===== config.mk =====
export PLATFORM = asap7
export DESIGN_NAME = custom_axi_ip_mc_flat
export DESIGN_NICKNAME = d
export VERILOG_FILES = /design/src/rtl/custom_axi_ip_mc.sv /design/src/rtl/custom_axi_ip_mc_if.sv /design/src/flat_wrapper.sv
export SDC_FILE = /design/constraint.sdc
export NUM_CORES = 1
export LEC_CHECK = 0
export BUFFER_PORTS_ARGS = -buffer_cell BUFx4_ASAP7_75t_R
export CAP_MARGIN = 20
export CORE_MARGIN = 1.5
export CORE_UTILIZATION = 45
export CORNER = BC
export CTS_BUF_LIST = BUFx16f_ASAP7_75t_R
export CTS_CLUSTER_DIAMETER = 30
export DETAILED_ROUTE_END_ITERATION = 10
export PLACE_DENSITY_LB_ADDON = 0.1
export SETUP_SLACK_MARGIN = 2.0
export SLEW_MARGIN = 20
export SYNTH_ARGS = -nofsm -noshare
export SYNTH_HDL_FRONTEND = slang
export SYNTH_SLANG_ARGS = --single-unit

===== constraint.sdc =====
# times in ps, capacitances in fF
create_clock -name clk_i -period 300 [get_ports clk_i]
set_input_delay 45 -clock clk_i [delete_from_list [all_inputs] [get_ports clk_i]]
set_output_delay 45 -clock clk_i [all_outputs]
set_load 2 [all_outputs]

===== src/rtl/custom_axi_ip_mc.sv =====
// Multi-channel increment engine: seeds an accumulator, increments it iter_i times
// and stores the sum in the selected result channel, flagging wrap or bad requests.
package custom_axi_ip_pkg;
    typedef enum logic [1:0] {
        IDLE  = 2'd0,
        BUSY  = 2'd1,
        DONE  = 2'd2,
        ERROR = 2'd3
    } status_e;
endpackage

module custom_axi_ip_mc
    import custom_axi_ip_pkg::*;
#(
    parameter int DATA_WIDTH = 32,
    parameter int NUM_CH     = 4,
    parameter int ITER_W     = 4
) (
    input  logic                 clk_i,
    input  logic                 rst_ni,
    custom_axi_ip_mc_if.slave    bus
);
    localparam int CH_W = (NUM_CH > 1) ? $clog2(NUM_CH) : 1;

    status_e               state_reg, state_next;
    logic [DATA_WIDTH-1:0] acc_reg,   acc_next;
    logic [ITER_W-1:0]     cnt_reg,   cnt_next;
    logic [CH_W-1:0]       ch_reg,    ch_next;
    logic                  err_reg,   err_next;
    logic [DATA_WIDTH-1:0] res_reg  [NUM_CH];
    logic [DATA_WIDTH-1:0] res_next [NUM_CH];

    logic                  req_ok;
    logic                  acc_full;
    logic                  last_step;
    logic [DATA_WIDTH-1:0] acc_inc;

    assign req_ok    = (bus.iter_i != '0) && (int'(bus.ch_sel_i) < NUM_CH);
    assign acc_full  = &acc_reg;
    assign last_step = (cnt_reg == ITER_W'(1));
    assign acc_inc   = acc_reg + 1'b1;

    always_ff @(posedge clk_i or negedge rst_ni) begin
        if (!rst_ni) begin
            state_reg <= IDLE;
            acc_reg   <= '0;
            cnt_reg   <= '0;
            ch_reg    <= '0;
            err_reg   <= 1'b0;
        end else begin
            state_reg <= state_next;
            acc_reg   <= acc_next;
            cnt_reg   <= cnt_next;
            ch_reg    <= ch_next;
            err_reg   <= err_next;
        end
    end

    always_comb begin
        state_next = state_reg;
        acc_next   = acc_reg;
        cnt_next   = cnt_reg;
        ch_next    = ch_reg;
        err_next   = bus.clear_i ? 1'b0 : err_reg;
        for (int i = 0; i < NUM_CH; i++) begin
            res_next[i] = bus.clear_i ? '0 : res_reg[i];
        end

        unique case (state_reg)
            IDLE: begin
                if (bus.start_i) begin
                    if (req_ok) begin
                        acc_next   = bus.data_i;
                        cnt_next   = bus.iter_i;
                        ch_next    = bus.ch_sel_i;
                        state_next = BUSY;
                    end else begin
                        err_next   = 1'b1;
                        state_next = ERROR;
                    end
                end
            end
            BUSY: begin
                acc_next = acc_inc;
                cnt_next = cnt_reg - 1'b1;
                // Wrap detection outranks completion so a wrapped sum is never stored.
                if (acc_full) begin
                    err_next   = 1'b1;
                    state_next = ERROR;
                end else if (last_step) begin
                    for (int i = 0; i < NUM_CH; i++) begin
                        if (ch_reg == CH_W'(i)) begin
                            res_next[i] = acc_inc;
                        end
                    end
                    state_next = DONE;
                end
            end
            DONE:    state_next = IDLE;
            ERROR:   state_next = IDLE;
            default: state_next = IDLE;
        endcase
    end

    generate
        for (genvar gi = 0; gi < NUM_CH; gi++) begin : g_res
            always_ff @(posedge clk_i or negedge rst_ni) begin
                if (!rst_ni) begin
                    res_reg[gi] <= '0;
                end else begin
                    res_reg[gi] <= res_next[gi];
                end
            end
            assign bus.result_o[gi*DATA_WIDTH +: DATA_WIDTH] = res_reg[gi];
        end
    endgenerate

    assign bus.busy_o   = (state_reg == BUSY);
    assign bus.done_o   = (state_reg == DONE);
    assign bus.err_o    = err_reg;
    assign bus.status_o = state_reg;
endmodule


===== src/rtl/custom_axi_ip_mc_if.sv =====
// Job request/result bundle for the multi-channel increment engine.
// The engine side uses the slave modport and the requester side uses the master modport.
interface custom_axi_ip_mc_if #(
    parameter int DATA_WIDTH = 32,
    parameter int NUM_CH     = 4,
    parameter int ITER_W     = 4
);
    localparam int CH_W = (NUM_CH > 1) ? $clog2(NUM_CH) : 1;

    logic                         start_i;
    logic [CH_W-1:0]              ch_sel_i;
    logic [DATA_WIDTH-1:0]        data_i;
    logic [ITER_W-1:0]            iter_i;
    logic                         clear_i;
    logic [NUM_CH*DATA_WIDTH-1:0] result_o;
    logic                         busy_o;
    logic                         done_o;
    logic                         err_o;
    logic [1:0]                   status_o;

    modport master (
        output start_i, ch_sel_i, data_i, iter_i, clear_i,
        input  result_o, busy_o, done_o, err_o, status_o
    );

    modport slave (
        input  start_i, ch_sel_i, data_i, iter_i, clear_i,
        output result_o, busy_o, done_o, err_o, status_o
    );
endinterface


===== src/flat_wrapper.sv =====
// flat-port wrapper written by rule: the top's interface ports become plain ports
module custom_axi_ip_mc_flat import custom_axi_ip_pkg::*;
#(
    parameter int DATA_WIDTH = 32,
    parameter int NUM_CH     = 4,
    parameter int ITER_W     = 4
)
  (clk_i, rst_ni, bus_start_i, bus_ch_sel_i, bus_data_i, bus_iter_i, bus_clear_i, bus_result_o, bus_busy_o, bus_done_o, bus_err_o, bus_status_o);
  custom_axi_ip_mc_if #(.DATA_WIDTH(DATA_WIDTH), .NUM_CH(NUM_CH), .ITER_W(ITER_W)) bus_i ();
  input  logic clk_i;
  input  logic rst_ni;
  input wire logic [$bits(bus_i.start_i)-1:0] bus_start_i;
  input wire logic [$bits(bus_i.ch_sel_i)-1:0] bus_ch_sel_i;
  input wire logic [$bits(bus_i.data_i)-1:0] bus_data_i;
  input wire logic [$bits(bus_i.iter_i)-1:0] bus_iter_i;
  input wire logic [$bits(bus_i.clear_i)-1:0] bus_clear_i;
  output wire logic [$bits(bus_i.result_o)-1:0] bus_result_o;
  output wire logic [$bits(bus_i.busy_o)-1:0] bus_busy_o;
  output wire logic [$bits(bus_i.done_o)-1:0] bus_done_o;
  output wire logic [$bits(bus_i.err_o)-1:0] bus_err_o;
  output wire logic [$bits(bus_i.status_o)-1:0] bus_status_o;
  assign bus_i.start_i = bus_start_i;
  assign bus_i.ch_sel_i = bus_ch_sel_i;
  assign bus_i.data_i = bus_data_i;
  assign bus_i.iter_i = bus_iter_i;
  assign bus_i.clear_i = bus_clear_i;
  assign bus_result_o = bus_i.result_o;
  assign bus_busy_o = bus_i.busy_o;
  assign bus_done_o = bus_i.done_o;
  assign bus_err_o = bus_i.err_o;
  assign bus_status_o = bus_i.status_o;
  custom_axi_ip_mc #(.DATA_WIDTH(DATA_WIDTH), .NUM_CH(NUM_CH), .ITER_W(ITER_W)) u_core (.clk_i(clk_i), .rst_ni(rst_ni), .bus(bus_i));
endmodule

===== asap7_excerpts/config.mk =====
# Excerpt of asap7/config.mk
# A value set with ?= is a default, which the design's own settings replace.
export DONT_USE_CELLS          = *x1p*_ASAP7* *xp*_ASAP7*
export DONT_USE_CELLS          += SDF* ICG*
export IO_PLACER_H             ?= M4
export IO_PLACER_V             ?= M5
export PLACE_DENSITY ?= 0.60
export MIN_ROUTING_LAYER       ?= M2
export MIN_CLK_ROUTING_LAYER   ?= M4
export MAX_ROUTING_LAYER       ?= M7

===== asap7_excerpts/tech.lef =====
# Excerpt of asap7/lef/asap7_tech_1x_201209.lef
LAYER M2
  TYPE ROUTING ;
  DIRECTION HORIZONTAL ;
  WIDTH 0.018 ;
  PITCH 0.045 0.036 ;
END M2
LAYER M3
  TYPE ROUTING ;
  DIRECTION VERTICAL ;
  PITCH 0.036 ;
  WIDTH 0.018 ;
END M3
LAYER M4
  TYPE ROUTING ;
  DIRECTION HORIZONTAL ;
  PITCH 0.048 ;
  WIDTH 0.024 ;
END M4
LAYER M5
  TYPE ROUTING ;
  DIRECTION VERTICAL ;
  PITCH 0.048 ;
  WIDTH 0.024 ;
END M5
LAYER M6
  TYPE ROUTING ;
  DIRECTION HORIZONTAL ;
  PITCH 0.064 ;
  WIDTH 0.032 ;
END M6
LAYER M7
  TYPE ROUTING ;
  DIRECTION VERTICAL ;
  PITCH 0.064 ;
  WIDTH 0.032 ;
  TYPE ROUTING ;
  DIRECTION VERTICAL ;
END M7
# Excerpt of asap7/lef/asap7sc7p5t_28_R_1x_220121a.lef
SITE asap7sc7p5t
  CLASS CORE ;
  SIZE 0.054 BY 0.270 ;
END asap7sc7p5t

===== asap7_excerpts/setRC.tcl =====
# Excerpt of asap7/setRC.tcl
# Resistance in kohm and capacitance in fF, per um of wire. Final timing uses extracted values instead.
set_layer_rc -layer M2 -resistance 4.62311E-02 -capacitance 1.84542E-01
set_layer_rc -layer M3 -resistance 3.63251E-02 -capacitance 1.53955E-01
set_layer_rc -layer M4 -resistance 2.03083E-02 -capacitance 1.89434E-01
set_layer_rc -layer M5 -resistance 1.93005E-02 -capacitance 1.71593E-01
set_layer_rc -layer M6 -resistance 1.18619E-02 -capacitance 1.76146E-01
set_layer_rc -layer M7 -resistance 1.25311E-02 -capacitance 1.47030E-01
set_wire_rc -signal -resistance 3.23151E-02 -capacitance 1.73323E-01
set_wire_rc -clock -resistance 5.13971E-02 -capacitance 1.44549E-01

===== asap7_excerpts/cells.lib =====
/* An excerpt, not the whole library; the values are those that the flow read. It holds, for a
   selection of cell families, the type with the most instances after synthesis (run 1). It also
   covers part of the worst setup path after synthesis (run 1). Delay tables are given for some arcs
   of that path, cut to the rows and columns near its slews and loads. Where several tables fit an
   arc's edges, the slowest sets its delay; tables that set no delay on this path are left out.
   Further tables are examples, with their first few index points only. All files have the units and
   conditions of the first. Everything else is left out. */
/* asap7/lib/NLDM/asap7sc7p5t_AO_RVT_FF_nldm_211120.lib.gz */
library (asap7sc7p5t_AO_RVT_FF_nldm_211120) {
  delay_model : table_lookup;
  capacitive_load_unit (1,ff);
  leakage_power_unit : "1pW";
  time_unit : "1ps";
  voltage_unit : "1V";
  nom_temperature : 0;
  nom_voltage : 0.77;
  operating_conditions (PVT_0P77V_0C) {
    process : 1;
    temperature : 0;
    voltage : 0.77;
  }
  lu_table_template (delay_template_7x7_x1) {
    variable_1 : input_net_transition;
    variable_2 : total_output_net_capacitance;
  }
  cell (AOI221x1_ASAP7_75t_R) {
    area : 0.20412;
    pin (Y) {
      direction : output;
      function : "(!A1 * !B1 * !C) + (!A1 * !B2 * !C) + (!A2 * !B1 * !C) + (!A2 * !B2 * !C)";
      timing () {
        related_pin : "A2";
        timing_sense : negative_unate;
        timing_type : combinational;
        when : "(A1 * B1 * !B2 * !C)";
        cell_rise (delay_template_7x7_x1) {
          index_1 ("5, 10, 20");
          index_2 ("0.72, 1.44, 2.88");
          values ( \
            "10.6169, 13.3756, 18.8362", \
            "11.7199, 14.4896, 19.9626", \
            "13.447, 16.3875, 21.8924" \
          );
        }
      }
    }
    pin (A1) {
      direction : input;
      capacitance : 0.975663;
    }
    pin (A2) {
      direction : input;
      capacitance : 0.929709;
    }
    pin (B1) {
      direction : input;
      capacitance : 0.978058;
    }
    pin (B2) {
      direction : input;
      capacitance : 0.937198;
    }
    pin (C) {
      direction : input;
      capacitance : 0.953341;
    }
  }
}
/* asap7/lib/NLDM/asap7sc7p5t_INVBUF_RVT_FF_nldm_220122.lib.gz */
library (asap7sc7p5t_INVBUF_RVT_FF_nldm_211120) {
  lu_table_template (delay_template_7x7_x1) {
    variable_1 : input_net_transition;
    variable_2 : total_output_net_capacitance;
  }
  cell (BUFx2_ASAP7_75t_R) {
    area : 0.0729;
    leakage_power () {
      value : 86.9786;
    }
    pin (Y) {
      direction : output;
      function : "A";
    }
    pin (A) {
      direction : input;
      capacitance : 0.577042;
    }
  }
  cell (BUFx3_ASAP7_75t_R) {
    area : 0.08748;
    pin (Y) {
      direction : output;
      function : "A";
      timing () {
        related_pin : "A";
        timing_sense : positive_unate;
        timing_type : combinational;
        cell_fall (delay_template_7x7_x1) {
          index_1 ("10, 20");
          index_2 ("2.88, 5.76");
          values ( \
            "15.4008, 18.1104", \
            "18.4813, 21.196" \
          );
        }
      }
    }
    pin (A) {
      direction : input;
      capacitance : 0.693513;
    }
  }
  cell (INVx1_ASAP7_75t_R) {
    area : 0.04374;
    leakage_power () {
      value : 32.6162;
    }
    pin (Y) {
      direction : output;
      function : "!A";
    }
    pin (A) {
      direction : input;
      capacitance : 0.683716;
    }
  }
}
/* asap7/lib/NLDM/asap7sc7p5t_OA_RVT_FF_nldm_211120.lib.gz */
library (asap7sc7p5t_OA_RVT_FF_nldm_211120) {
  cell (OAI21x1_ASAP7_75t_R) {
    area : 0.11664;
    leakage_power () {
      value : 91.5746;
    }
    pin (Y) {
      direction : output;
      function : "(!A1 * !A2) + (!B)";
    }
    pin (A1) {
      direction : input;
      capacitance : 1.23921;
    }
    pin (A2) {
      direction : input;
      capacitance : 1.07892;
    }
    pin (B) {
      direction : input;
      capacitance : 1.37889;
    }
  }
}
/* asap7/lib/NLDM/asap7sc7p5t_SIMPLE_RVT_FF_nldm_211120.lib.gz */
library (asap7sc7p5t_SIMPLE_RVT_FF_nldm_250407) {
  lu_table_template (delay_template_7x7) {
    variable_1 : input_net_transition;
    variable_2 : total_output_net_capacitance;
  }
  cell (OR3x1_ASAP7_75t_R) {
    area : 0.08748;
    cell_leakage_power : 72.8067;
    leakage_power () {
      value : 72.8067;
    }
    pin (Y) {
      direction : output;
      function : "(A) + (B) + (C)";
      timing () {
        related_pin : "C";
        timing_sense : positive_unate;
        timing_type : combinational;
        cell_fall (delay_template_7x7) {
          index_1 ("10, 20");
          index_2 ("1.44, 2.88");
          values ( \
            "23.1986, 27.4568", \
            "24.8895, 29.1497" \
          );
        }
      }
    }
    pin (A) {
      direction : input;
      capacitance : 0.653695;
    }
    pin (B) {
      direction : input;
      capacitance : 0.613187;
    }
    pin (C) {
      direction : input;
      capacitance : 0.646268;
    }
  }
  cell (OR3x2_ASAP7_75t_R) {
    area : 0.10206;
    pin (Y) {
      direction : output;
      function : "(A) + (B) + (C)";
      timing () {
        related_pin : "A";
        timing_sense : positive_unate;
        timing_type : combinational;
        cell_fall (delay_template_7x7) {
          index_1 ("5, 10, 20");
          index_2 ("1.44, 2.88, 5.76");
          values ( \
            "22.7368, 25.6574, 30.3851", \
            "23.9562, 26.8677, 31.597", \
            "26.8068, 29.7121, 34.4338" \
          );
        }
      }
      timing () {
        related_pin : "B";
        timing_sense : positive_unate;
        timing_type : combinational;
        cell_fall (delay_template_7x7) {
          index_1 ("10, 20");
          index_2 ("1.44, 2.88");
          values ( \
            "24.965, 27.8852", \
            "27.2098, 30.1221" \
          );
        }
      }
    }
    pin (A) {
      direction : input;
      capacitance : 0.654571;
    }
    pin (B) {
      direction : input;
      capacitance : 0.613134;
    }
    pin (C) {
      direction : input;
      capacitance : 0.643408;
    }
  }
  cell (OR5x1_ASAP7_75t_R) {
    area : 0.11664;
    pin (Y) {
      direction : output;
      function : "(A) + (B) + (C) + (D) + (E)";
      timing () {
        related_pin : "E";
        timing_sense : positive_unate;
        timing_type : combinational;
        cell_fall (delay_template_7x7) {
          index_1 ("5, 10, 20");
          index_2 ("0.72, 1.44");
          values ( \
            "31.5083, 34.6834", \
            "32.3439, 35.5111", \
            "33.7983, 36.968" \
          );
        }
      }
    }
    pin (A) {
      direction : input;
      capacitance : 0.56734;
    }
    pin (B) {
      direction : input;
      capacitance : 0.522478;
    }
    pin (C) {
      direction : input;
      capacitance : 0.520474;
    }
    pin (D) {
      direction : input;
      capacitance : 0.52088;
    }
    pin (E) {
      direction : input;
      capacitance : 0.561649;
    }
  }
}
/* asap7/lib/NLDM/asap7sc7p5t_SEQ_RVT_FF_nldm_220123.lib */
library (asap7sc7p5t_SEQ_RVT_FF_nldm_220123) {
  lu_table_template (delay_template_7x7) {
    variable_1 : input_net_transition;
    variable_2 : total_output_net_capacitance;
  }
  power_lut_template (passive_power_template_7x1) {
    variable_1 : input_transition_time;
  }
  cell (DFFASRHQNx1_ASAP7_75t_R) {
    area : 0.37908;
    leakage_power () {
      value : 190.671;
    }
    pin (QN) {
      direction : output;
      function : "IQN";
      timing () {
        related_pin : "CLK";
        timing_sense : non_unate;
        timing_type : rising_edge;
        cell_fall (delay_template_7x7) {
          index_1 ("5, 10");
          index_2 ("0.72, 1.44, 2.88");
          values ( \
            "36.5224, 40.4407, 46.7566", \
            "38.0546, 41.9779, 48.2945" \
          );
        }
      }
    }
    pin (CLK) {
      direction : input;
      capacitance : 0.503152;
      internal_power () {
        when : "(!D * !RESETN * !SETN * !QN)";
        rise_power (passive_power_template_7x1) {
          index_1 ("5, 10, 20");
          values ( \
            "0.3345, 0.32966, 0.324972" \
          );
        }
      }
    }
    pin (D) {
      direction : input;
      capacitance : 0.623429;
    }
    pin (RESETN) {
      direction : input;
      capacitance : 0.802909;
    }
    pin (SETN) {
      direction : input;
      capacitance : 1.16446;
    }
    ff (IQN,IQNN) {
      clear : "!SETN";
      clocked_on : "CLK";
      next_state : "!D";
      preset : "!RESETN";
    }
  }
}

== After elaboration in Yosys (flattened, before gate mapping) ==
Index checks and enable logic that the tools add are counted.

* Register bits: 169
* Input port bits: 42

* Reductions and logical operators: 9
* Add/sub/neg operators: 2
* Mux-type cells: 27
* Equal/unequal tests: 10

{| class="wikitable"
|+ Operators with widths
! cell !! count
|-
| 2-to-1 mux 128 bit || 3
|-
| 2-to-1 mux 32 bit || 10
|-
| case mux 32 bit (2 select lines) || 1
|-
| adder 32 x 1 -> 32 bit (second input constant) || 1
|-
| AND reduction 32 bit || 1
|-
| == test 2 bit (second input constant) || 4
|-
| 2-to-1 mux 2 bit || 4
|-
| 2-to-1 mux 4 bit || 2
|-
| case mux 4 bit (2 select lines) || 1
|-
| case mux 2 bit (3 select lines) || 1
|-
| AND reduction 3 bit || 2
|-
| == test 2 x 1 -> 1 bit (second input constant) || 2
|-
| == test 4 x 1 -> 1 bit (second input constant) || 1
|-
| logical NOT 2 bit || 2
|-
| 2-to-1 mux 1 bit || 4
|-
| nonzero test 4 bit || 1
|-
| subtractor 4 x 1 -> 4 bit (second input constant) || 1
|-
| inequality test 3 x 1 -> 1 bit (second input constant) || 1
|-
| inequality test 2 x 1 -> 1 bit (second input constant) || 1
|-
| inequality test 2 bit (second input constant) || 1
|-
| case mux 1 bit (2 select lines) || 1
|-
| AND reduction 2 bit || 1
|-
| nonzero test 2 bit || 1
|-
| OR reduction 2 bit || 1
|}

== Longest topological paths before layout ==
Gate-level depths: netlist (run 1).

* Depth after elaboration: 5
* Gate-level depth with buffers: 11
* Gate-level depth less buffers: 6

== Least setup slack after synthesis (run 1) ==
Ideal clock, no wire load.

* Path kind: flip-flop to flip-flop
* Start point: register u_core.acc_reg[0]
* End point: register u_core.acc_reg[28]
* Setup time: 15.4 ps
* Buffers on the path: 4
* Data arrival time: 256.0 ps
* Clock period less this slack: 271.5 ps
* Path slack: 28.5 ps
* Stages on the path, launching flop included: 11
* Cell sequence: DFFASRHQNx1 > BUFx6f > OR5x1 > BUFx3 > OR3x2 > BUFx6f > OR3x2 > OR3x1 > AO32x1 > BUFx6f > AOI221x1

* Cells in the longest elaborated chain, start to end: 2

{| class="wikitable"
|+ Ends and longest elaborated chain
! what !! line !! text
|-
| start: declaration || custom_axi_ip_mc.sv:26 || <nowiki>logic [DATA_WIDTH-1:0] acc_reg, acc_next;</nowiki>
|-
| start signal: assignment || custom_axi_ip_mc.sv:52 || <nowiki>acc_reg <= acc_next;</nowiki>
|-
| adder 32 x 1 -> 32 bit || custom_axi_ip_mc.sv:41 || <nowiki>assign acc_inc = acc_reg + 1'b1;</nowiki>
|-
| case mux 32 bit (2 select lines) || custom_axi_ip_mc.sv:69 || <nowiki>unique case (state_reg)</nowiki>
|}

No other way between the ends.
A chain may end at the register's enable or synchronous reset.

== Use of the excerpt's cells after synthesis (run 1) ==
{| class="wikitable"
|+ Instances and area
! cell !! count !! area of all instances (µm²)
|-
| DFFASRHQNx1 || 169 || 64.065
|-
| INVx1 || 153 || 6.692
|-
| OAI21x1 || 134 || 15.630
|-
| OR3x1 || 62 || 5.424
|-
| BUFx2 || 56 || 4.082
|-
| BUFx3 || 9 || 0.787
|-
| OR5x1 || 5 || 0.583
|-
| AOI221x1 || 4 || 0.816
|-
| OR3x2 || 3 || 0.306
|-
| types not in the excerpt (21) || 277 || 28.898
|-
| total || 872 || 127.283
|}

== Slew, load and delay along the worst setup path after synthesis (run 1) ==
Ideal clock, no wire load.

* Path kind: flip-flop to flip-flop
* Launch clock arrival: 0.0 ps

{| class="wikitable"
|+ Arcs
! cell !! pins !! edges !! input slew (ps) !! load (fF) !! arc delay (ps) !! arrival at the output (ps)
|-
| DFFASRHQNx1 || CLK -> QN || rise -> fall || 0.0 || 1.33 || 38.3 || 38.3
|-
| BUFx6f || A -> Y || fall -> fall || 18.3 || 7.26 || 18.3 || 56.6
|-
| OR5x1 || E -> Y || fall -> fall || 9.8 || 0.69 || 32.2 || 88.8
|-
| BUFx3 || A -> Y || fall -> fall || 11.5 || 5.21 || 18.0 || 106.8
|-
| OR3x2 || B -> Y || fall -> fall || 11.9 || 2.76 || 28.1 || 134.9
|-
| BUFx6f || A -> Y || fall -> fall || 13.6 || 7.86 || 17.1 || 152.0
|-
| OR3x2 || A -> Y || fall -> fall || 10.2 || 3.75 || 28.3 || 180.3
|-
| OR3x1 || C -> Y || fall -> fall || 16.1 || 1.53 || 24.5 || 204.8
|-
| AO32x1 || B1 -> Y || fall -> fall || 13.0 || 1.33 || 24.7 || 229.6
|-
| BUFx6f || A -> Y || fall -> fall || 11.7 || 5.68 || 15.5 || 245.0
|-
| AOI221x1 || A2 -> Y || fall -> rise || 8.3 || 0.62 || 11.0 || 256.0
|}

* Data arrival time: 256.0 ps
* Required time: 284.6 ps
* Path slack: 28.5 ps

==> flow_metrics.py, run 1 <==
metrics = {
    "min_path": {
        "hold_path.class": "in2reg",
        "hold-path-endpoint": "u_core.cnt_reg[3]$_DFFE_PN0P_",
        "hold_depth": 3,
        "hp-start": "bus_iter_i[3]",
    },
    "die": {
        "rows": 61,
        "die_h_um": 19.8,
        "initial_core_util_pct": 46.0,
        "ios": 175,
        "core_um2": 277,
        "die_w_um": 19.8,
        "die_area_um2": 393,
    },
    "sta": {
        "slew_violations": 0,
        "period_share_pct": 93.0,
        "fin_tns_setup_ps": 0,
        "hold_ws_ps": 6.57,
        "setup_viol_count_final": 0,
        "max_freq_mhz": 3580,
        "hold_viol_final": 0,
        "fin_crit_ps": 279,
        "rsz0062_at_grt": "false",
        "clock_skew_ps": 15.7,
        "max_slew_margin_pct": 50.3,
        "worstMarginPinSlew_ps": 159,
    },
    "routing": {
        "drtPass1Iterations": 3,
        "vias": 9047,
        "wl_per_cell_um": 2.24,
        "viasPerCell": 6.79,
        "drtAntennaViolNets": 0,
        "m4WireLength_um": 278,
        "drc_errors": 0,
        "wl_m2_um": 1190,
        "wl_m3_um": 1420,
        "wirelength_um": 2980,
        "first_iter_violations": 197,
    },
    "place": {
        "io_buffers": 174,
        "place_area_um2": 154,
        "place_congestion": 0.549,
        "dp_hpwl_um": 2210,
    },
    "setup_path": {
        "crit_path_end_kind": "flip-flop",
        "crit_chain": "OR5x1 > OR5x1 > NOR3x1 > AO21x2 > BUFx3 > OA21x2",
        "reg2reg_from": "u_core.acc_reg[12]$_DFFE_PN0P_",
        "crit_path_frequent_cell": "OR5x1",
        "cp.required_ps": 329,
        "r2r_end": "u_core.bus.result_o[89]$_DFF_PN0_",
        "cp_slowest_stage_delay_ps": 54,
        "path_max_fanout": 12,
        "start_kind": "flip-flop",
        "cp_slowest_cell": "DFFASRHQNx1",
        "crit_type": "reg2reg",
        "path_buf_inv": 1,
        "r2r_slack_ps": 21,
        "path_delay_family": "simple AND/OR/NAND/NOR gates",
        "arrival_ps": 308,
        "reg2reg_depth": 6,
    },
    "finish": {
        "drive_gt1_share_pct": 33.8,
        "syn2layout_area_growth_pct": 27.8,
        "most-common-layout-cells": "BUFx4 (174), DFFASRHQNx1 (169), TIEHIx1 (169)",
        "fin_util_pct": 58.8,
        "design_area_um2": 163,
        "fill_cells": 1504,
        "antenna_cells": 0,
        "layout_commonest_cell": "BUFx4",
        "fin_nets": 1240,
        "largest_reg_flops": 128,
    },
    "global_route": {
        "grt_use_m4_pct": 2.62,
        "grt_use_m3_pct": 17.8,
        "grt_max_degree": 65,
        "grt_pass1_wl_um": 4590,
        "track_usage_pct": 9.25,
        "grt_overflow_total": 0,
        "grt_pass1_vias": 8240,
        "grt-busiest-layer": "M2",
        "grtUsagem2_pct": 22.9,
    },
    "clock_tree": {
        "clk_latency_ps": 56,
        "clk_pin_slew_ps": 13,
        "cts_hold_buf": 0,
        "cts_buffers": 17,
        "clockBufferDepth": 2,
        "cts_tree": "built",
        "postCtsSetupRepairBufs": 0,
        "htree_levels": 4,
        "clock-sinks": 169,
        "root_buffer": "BUFx16f",
        "cts_resized": 0,
    },
    "synthesis": {
        "synthCells": 872,
        "synthesis.area_um2": 127,
        "yosys_warnings": 1,
        "yosysUniqueCellTypes": 30,
        "synth-seq-cells": 169,
        "seq_area_frac_synth_pct": 50.3,
        "synth_top_cell_by_area": "DFFASRHQNx1",
        "synthDominantCellAreaShare_pct": 50.3,
        "synthTopCellsByArea": "DFFASRHQNx1 (50%), OAI21x1 (12%), OA21x2 (8.5%), INVx1 (5.3%), OR3x1 (4.3%)",
        "syn_avg_cell_area_um2": 0.146,
        "synth_ff_type": "DFFASRHQNx1",
        "synth-async-reset-ratio_pct": 100,
    },
    "power_and_ir_drop": {
        "power_switching_mw": 1.42,
        "peakVddDrop_mv": 9.48,
        "combPwrFrac_pct": 42.3,
        "p_int_mw": 2.15,
        "power_density_nw_per_um2": 22000,
        "p_total_mw": 3.57,
        "p_clk_share_pct": 27.6,
        "switching_share_pct": 39.7,
        "leakage_nw": 85.1,
        "power_frac_seq_pct": 30.1,
    },
    "run_status": {
        "status": "complete, no violations",
    },
    "flow_run": {
        "maxCapViolations": 0,
    },
}
## synth_stat cells, types with 2 or more instances
cell / count
AND2x2: 13
AND3x1: 8
AO21x1: 36
AOI21x1: 11
AOI221x1: 4
BUFx2: 56
BUFx3: 9
BUFx6f: 3
DFFASRHQNx1: 169
INVx1: 153
NAND2x1: 27
NOR2x1: 8
NOR3x1: 2
OA211x2: 16
OA21x2: 106
OAI21x1: 134
OAI22x1: 3
OR2x2: 5
OR3x1: 62
OR3x2: 3
OR3x4: 3
OR4x1: 11
OR5x1: 5
XNOR2x2: 14
XOR2x2: 6
## final cells by class
class / instances / area, um^2 / share of cell area, %
sequential: 169 / 64.1 / 39.4
multi-input combinational: 481 / 51.2 / 31.5
timing repair buffer: 207 / 21.5 / 13.2
tie: 169 / 7.39 / 4.54
inverter: 153 / 6.69 / 4.11
clock buffer: 17 / 5.45 / 3.35
tap: 122 / 3.56 / 2.19
clock inverter: 15 / 2.83 / 1.74
## metal layers
layer	share of wire [%]	vias to the layer above
M7	0	-
M6	0	0
M5	3.1	0
M4	9.3	104
M3	47	542
M2	40	5052
M1	-	3349
## logic make-up after synthesis
kind of cell / synth area share [%]
flip-flops: 50.3
buffers and inverters: 9.43
other: 0.0344
XOR/XNOR: 2.52
AND/OR/NAND/NOR: 10.8
AO/OA/AOI/OAI: 26.9
## power groups by stage
stage | clock, mW | combinational [mW] | sequential [mW]
after floorplan | 0 | 1.20 | 1.05
after global placement | 0 | 1.51 | 1.09
after detailed placement | 0 | 1.52 | 1.09
after CTS | 0.987 | 1.52 | 1.08
after global routing | 1.02 | 1.58 | 1.09
final | 0.986 | 1.51 | 1.08
## how the worst max path moves through the flow
stage | from | to | slack [ps] | cells past startpoint
2_1_floorplan | u_core.acc_reg[0]$_DFFE_PN0P_ | u_core.acc_reg[28]$_DFFE_PN0P_ | 29 | 10
3_3_place_gp | u_core.acc_reg[9]$_DFFE_PN0P_ | u_core.acc_reg[28]$_DFFE_PN0P_ | 38 | 6
3_5_place_dp | u_core.acc_reg[8]$_DFFE_PN0P_ | u_core.bus.result_o[60]$_DFF_PN0_ | 34 | 6
4_1_cts | u_core.acc_reg[7]$_DFFE_PN0P_ | u_core.acc_reg[28]$_DFFE_PN0P_ | 27 | 6
5_1_grt | u_core.acc_reg[12]$_DFFE_PN0P_ | u_core.bus.result_o[89]$_DFF_PN0_ | 19 | 6
6_report | u_core.acc_reg[12]$_DFFE_PN0P_ | u_core.bus.result_o[89]$_DFF_PN0_ | 21 | 6
## stage by stage
stage	setup WS, ps	std cells
floorplan	28.5	1040
global placement	38.0	1301
detailed placement	34.4	1301
CTS	27.3	1333
global route	18.6	1333
finish	20.9	1333
## worst register-to-register path: stages (launching register included)
cell	delay, ps
DFFASRHQNx1	54
OR5x1	44
OR5x1	43
NOR3x1	21
AO21x2	42
BUFx3	30
OA21x2	20
Note: power is estimated with default switching activity, not from simulation.
==> inputs of run 2 (changes only) <==
--- a/config.mk
+++ b/config.mk
@@ -12,8 +12,9 @@
 export CORNER = BC
 export CTS_BUF_LIST = BUFx16f_ASAP7_75t_R
 export CTS_CLUSTER_DIAMETER = 30
+export CTS_CLUSTER_SIZE = 20
 export DETAILED_ROUTE_END_ITERATION = 10
-export PLACE_DENSITY_LB_ADDON = 0.1
+export PLACE_DENSITY = 0.78
 export SETUP_SLACK_MARGIN = 2.0
 export SLEW_MARGIN = 20
 export SYNTH_ARGS = -nofsm -noshare
==> run 2 against run 1 <==
Against the previous run:
- sequential power about the same
- critical path depth down 2
- setup slack worse by 6.9 ps
- sequential share of layout area down 0.081 points
- final cell count down 0.45%
- combinational power about the same
- non-clock buffer count down 6
- core utilization up 0.12 points
- die area unchanged
- critical path type is now reg2out
- largest cell class unchanged
==> flow_metrics.py, run 2 (synthesized netlist as in run 1, its figures left out) <==
metrics = {
    "place": {
        "place_congestion": 0.554,
        "pre_cts_ws_ps": 32.2,
        "io_buffers": 174,
        "dp_hpwl_um": 2190,
    },
    "routing": {
        "drc_errors": 0,
        "viasPerCell": 7.04,
        "m4WireLength_um": 364,
        "wl_m2_um": 1130,
        "first_iter_violations": 228,
        "wirelength_um": 3000,
        "drtPass1Iterations": 4,
        "wl_m3_um": 1420,
        "wl_per_cell_um": 2.26,
        "drtAntennaViolNets": 0,
        "vias": 9336,
    },
    "power_and_ir_drop": {
        "peakVddDrop_mv": 11.3,
        "p_int_mw": 2.15,
        "p_clk_share_pct": 27.9,
        "switching_share_pct": 40.2,
        "power_density_nw_per_um2": 22100,
        "power_frac_seq_pct": 30.0,
        "leakage_nw": 85.0,
        "combPwrFrac_pct": 42.1,
        "power_switching_mw": 1.44,
    },
    "finish": {
        "drive_gt1_share_pct": 33.6,
        "fin_nets": 1234,
        "largest_reg_flops": 128,
        "layout_commonest_cell": "BUFx4",
        "most-common-layout-cells": "BUFx4 (174), DFFASRHQNx1 (169), TIEHIx1 (169)",
        "antenna_cells": 0,
        "syn2layout_area_growth_pct": 28.1,
    },
    "setup_path": {
        "r2r_slack_ps": 22,
        "cp-startpoint": "u_core.bus.status_o[1]$_DFFE_PN0P_",
        "start_kind": "flip-flop",
        "crit_path_end_kind": "output port",
        "path_delay_family": "buffers and inverters",
        "reg2reg_depth": 6,
        "cp_num_cells": 4,
        "arrival_ps": 241,
        "cp_slowest_cell": "DFFASRHQNx1",
        "critPathCapture": "bus_busy_o",
        "reg2reg_from": "u_core.acc_reg[12]$_DFFE_PN0P_",
        "cp_slowest_stage_delay_ps": 65,
        "path_buf_inv": 3,
        "r2r_end": "u_core.bus.result_o[15]$_DFF_PN0_",
        "crit_chain": "NAND2x2 > BUFx6f > INVx1 > BUFx4",
        "cp.required_ps": 255,
        "crit_type": "reg2out",
        "path_max_fanout": 39,
    },
    "die": {
        "rows": 61,
        "die_area_um2": 393,
        "die_w_um": 19.8,
        "die_h_um": 19.8,
        "ios": 175,
        "initial_core_util_pct": 46.0,
        "core_um2": 277,
    },
    "sta": {
        "fin_tns_setup_ps": 0,
        "setup_slack_ps": 14.1,
        "rsz0062_at_grt": "false",
        "worstMarginPinSlew_ps": 232,
        "slew_violations": 0,
        "max_freq_mhz": 3500,
        "fin_crit_ps": 286,
        "max_slew_margin_pct": 27.4,
        "clock_skew_ps": 6.55,
        "hold_viol_final": 0,
        "period_share_pct": 95.3,
        "setup_viol_count_final": 0,
    },
    "flow_run": {
        "maxCapViolations": 0,
    },
    "clock_tree": {
        "clk_pin_slew_ps": 12,
        "htree_levels": 4,
        "clk_latency_ps": 50,
        "root_buffer": "BUFx16f",
        "cts_buffers": 17,
        "clockBufferDepth": 2,
        "clock-sinks": 169,
        "cts_tree": "built",
    },
    "global_route": {
        "grt_overflow_total": 0,
        "grt_pass1_vias": 8132,
        "grt-busiest-layer": "M2",
        "grt_use_m4_pct": 2.94,
        "grtUsagem2_pct": 22.9,
        "grt_use_m3_pct": 17.3,
        "grt_pass1_wl_um": 4550,
        "track_usage_pct": 9.13,
        "grt_max_degree": 88,
    },
    "min_path": {
        "hold_path.class": "in2async",
    },
    "run_status": {
        "status": "complete, no violations",
    },
}
-- run 2: cell type report --
type	instances	area, um^2
Inverter	153	6.69
Timing Repair Buffer	201	21.0
Tie cell	169	7.39
Clock buffer	17	5.45
Clock inverter	15	3.59
Tap cell	122	3.56
Multi-Input combinational cell	481	51.3
Sequential cell	169	64.1
Fill cell	1430	114
-- run 2: worst min-delay path by stage --
| stage | slack (ps) | cells past startpoint | from | to |
|---|---|---|---|---|
| after global routing | 12 | 2 | rst_ni | u_core.acc_reg[7]$_DFFE_PN0P_ |
| final | 10 | 2 | rst_ni | u_core.acc_reg[7]$_DFFE_PN0P_ |
| after global placement | 44 | 1 | u_core.acc_reg[28]$_DFFE_PN0P_ | u_core.acc_reg[28]$_DFFE_PN0P_ |
| after CTS | 11 | 2 | rst_ni | u_core.acc_reg[7]$_DFFE_PN0P_ |
| after floorplan | 28 | 0 | rst_ni | u_core.acc_reg[0]$_DFFE_PN0P_ |
| after detailed placement | 45 | 1 | u_core.acc_reg[28]$_DFFE_PN0P_ | u_core.acc_reg[28]$_DFFE_PN0P_ |
-- run 2: repair_timing --
action,4_1_cts,5_1_grt
endpoints found under the setup margin,0,1
hold endpoints to repair,2,0
gates resized for setup,0,1
setup buffers,0,0
hold buffers,1,0
-- run 2: through the flow --
step	power [mW]	cells	cell area (um^2)	utilization [%]	hold WS, ps
floorplan	2.25	1040	135	-	28.1
global placement	2.58	1294	154	55.6	44.1
detailed placement	2.60	1294	154	55.6	45.3
CTS	3.59	1327	163	58.9	10.9
global route	3.70	1327	163	58.9	12.5
finish	3.60	1327	163	58.9	10.4
-- run 2: layer usage --
metal	vias to the layer above	part of all wire [%]
M7	-	0
M6	0	0.033
M5	2	2.9
M4	102	12
M3	703	47
M2	5192	38
M1	3337	-
-- run 2: power groups by stage --
stage	Combinational [mW]	Clock [mW]	Sequential (mW)
after floorplan	1.20	0	1.05
after global placement	1.49	0	1.09
after detailed placement	1.51	0	1.09
after CTS	1.51	1.01	1.08
after global routing	1.57	1.03	1.09
final	1.51	1.00	1.08
==> inputs of run 3 (changes only) <==
==> constraint.sdc (replaced) <==
# times in ps, capacitances in fF
create_clock -name clk_i -period 310 [get_ports clk_i]
set_input_delay 46.5 -clock clk_i [delete_from_list [all_inputs] [get_ports clk_i]]
set_output_delay 46.5 -clock clk_i [all_outputs]
set_load 2 [all_outputs]
==> run 3 against run 2 <==
Against the previous run:
- via count barely moved
- clock-buffer cell count unchanged
- global-route usage rose by 0.11 points
- die area stayed put
- setup slack improved by 19 ps
- flip-flop and latch count unchanged
- critical path type is now reg2reg
- critical endpoint is now u_core.bus.result_o[71]$_DFF_PN0_
- highest routed layer is now M5
==> flow_metrics.py, run 3 (synthesized netlist as in run 1, its figures left out) <==
metrics = {
    "routing": {
        "wl_m3_um": 1440,
        "wl_per_cell_um": 2.29,
        "first_iter_violations": 307,
        "drtPass1Iterations": 4,
        "drtAntennaViolNets": 0,
        "vias": 9332,
        "m4WireLength_um": 370,
        "wirelength_um": 3020,
        "drc_errors": 0,
        "wl_m2_um": 1140,
        "viasPerCell": 7.06,
    },
    "place": {
        "pre_cts_ws_ps": 42.1,
        "place_congestion": 0.557,
        "dp_hpwl_um": 2230,
        "dp.cells": 1291,
        "place_area_um2": 153,
        "io_buffers": 174,
    },
    "setup_path": {
        "crit_chain": "OR5x1 > OR5x1 > NOR3x1 > AO21x2 > BUFx6f > OA21x2",
        "crit_type": "reg2reg",
        "cp.required_ps": 342,
        "critPathCapture": "u_core.bus.result_o[71]$_DFF_PN0_",
        "r2r_slack_ps": 33,
        "arrival_ps": 309,
        "crit_path_end_kind": "flip-flop",
        "cp_num_cells": 6,
        "path_delay_family": "simple AND/OR/NAND/NOR gates",
        "r2r_end": "u_core.bus.result_o[71]$_DFF_PN0_",
        "path_max_fanout": 22,
        "reg2reg_from": "u_core.acc_reg[11]$_DFFE_PN0P_",
        "reg2reg_depth": 6,
        "path_buf_inv": 1,
        "start_kind": "flip-flop",
        "crit_path_frequent_cell": "OR5x1",
        "cp-startpoint": "u_core.acc_reg[11]$_DFFE_PN0P_",
        "cp_slowest_stage_delay_ps": 56,
        "cp_slowest_cell": "DFFASRHQNx1",
    },
    "global_route": {
        "grt_overflow_total": 0,
        "track_usage_pct": 9.24,
        "grt_pass1_vias": 8313,
        "grt_max_degree": 81,
        "grt_pass1_wl_um": 4610,
    },
    "clock_tree": {
        "root_buffer": "BUFx16f",
        "cts_tree": "built",
        "clk_latency_ps": 49,
        "htree_levels": 4,
        "cts_buffers": 17,
        "clk_pin_slew_ps": 10,
        "clock-sinks": 169,
        "clockBufferDepth": 2,
        "postCtsSetupRepairBufs": 0,
        "cts_hold_buf": 0,
        "cts_resized": 0,
    },
    "power_and_ir_drop": {
        "peakVddDrop_mv": 9.68,
        "combPwrFrac_pct": 42.3,
        "power_density_nw_per_um2": 21300,
        "power_switching_mw": 1.36,
        "leakage_nw": 83.8,
        "p_clk_share_pct": 27.1,
        "switching_share_pct": 39.8,
        "p_int_mw": 2.06,
        "p_total_mw": 3.42,
        "power_frac_seq_pct": 30.6,
    },
    "run_status": {
        "status": "complete, no violations",
    },
    "sta": {
        "slew_violations": 0,
        "rsz0062_at_grt": "false",
        "period_share_pct": 89.4,
        "setup_slack_ps": 33.0,
        "worstMarginPinSlew_ps": 146,
        "max_freq_mhz": 3610,
        "clock_skew_ps": 5.53,
        "max_slew_margin_pct": 54.3,
        "hold_viol_final": 0,
        "fin_crit_ps": 277,
        "hold_ws_ps": 8.61,
        "setup_viol_count_final": 0,
        "fin_tns_setup_ps": 0,
    },
    "finish": {
        "instances_no_fill": 1322,
        "layout_commonest_cell": "BUFx4",
        "syn2layout_area_growth_pct": 26.5,
        "drive_gt1_share_pct": 33.3,
        "most-common-layout-cells": "BUFx4 (174), DFFASRHQNx1 (169), TIEHIx1 (169)",
        "antenna_cells": 0,
        "design_area_um2": 161,
        "fin_nets": 1230,
        "largest_reg_flops": 128,
        "fin_util_pct": 58.2,
    },
    "die": {
        "initial_core_util_pct": 46.0,
        "core_um2": 277,
        "die_h_um": 19.8,
        "die_w_um": 19.8,
        "rows": 61,
        "ios": 175,
        "die_area_um2": 393,
    },
    "min_path": {
        "hold_path.class": "in2async",
    },
    "flow_run": {
        "maxCapViolations": 0,
    },
}
==> run 3: power groups by stage <==
stage          sequential (mW)  combinational [mW]  clock (mW)
3_3_place_gp              1.05                1.43           0
3_5_place_dp              1.06                1.44           0
2_1_floorplan             1.02                1.16           0
5_1_grt                   1.06                1.51       0.954
6_report                  1.05                1.45       0.927
4_1_cts                   1.05                1.44       0.929
==> run 3: worst min path at each step <==
stage,startpoint,end,slack (ps),cells after the start
finish,rst_ni,u_core.acc_reg[6]$_DFFE_PN0P_,9,1
global route,rst_ni,u_core.acc_reg[6]$_DFFE_PN0P_,9,1
global placement,u_core.acc_reg[28]$_DFFE_PN0P_,u_core.acc_reg[28]$_DFFE_PN0P_,45,1
detailed placement,u_core.acc_reg[28]$_DFFE_PN0P_,u_core.acc_reg[28]$_DFFE_PN0P_,46,1
floorplan,rst_ni,u_core.acc_reg[0]$_DFFE_PN0P_,30,0
CTS,rst_ni,u_core.acc_reg[6]$_DFFE_PN0P_,9,1
==> run 3: layer usage <==
metal	vias to the layer above	GRT usage, %	part of all wire [%]
M1	3328	-	-
M2	5178	23.0	38
M3	726	17.6	47
M4	100	3.02	12
M5	0	1.89	2.6
M6	0	0	0
M7	-	0	0
==> run 3: final cells by class <==
class / count / area (um^2)
inverters: 153 / 6.69
flip-flops and latches: 169 / 64.1
well taps: 122 / 3.56
fillers: 1401 / 116
multi-input cells: 481 / 51.2
clock inverters: 14 / 2.22
tie cells: 169 / 7.39
clock buffers: 17 / 5.45
repair buffers: 197 / 20.4
==> run 3: worst reg2reg max path: stages, from the launching register on <==
cell and delay (ps):
DFFASRHQNx1 56, OR5x1 44, OR5x1 43, NOR3x1 21, AO21x2 37, BUFx6f 27, OA21x2 36
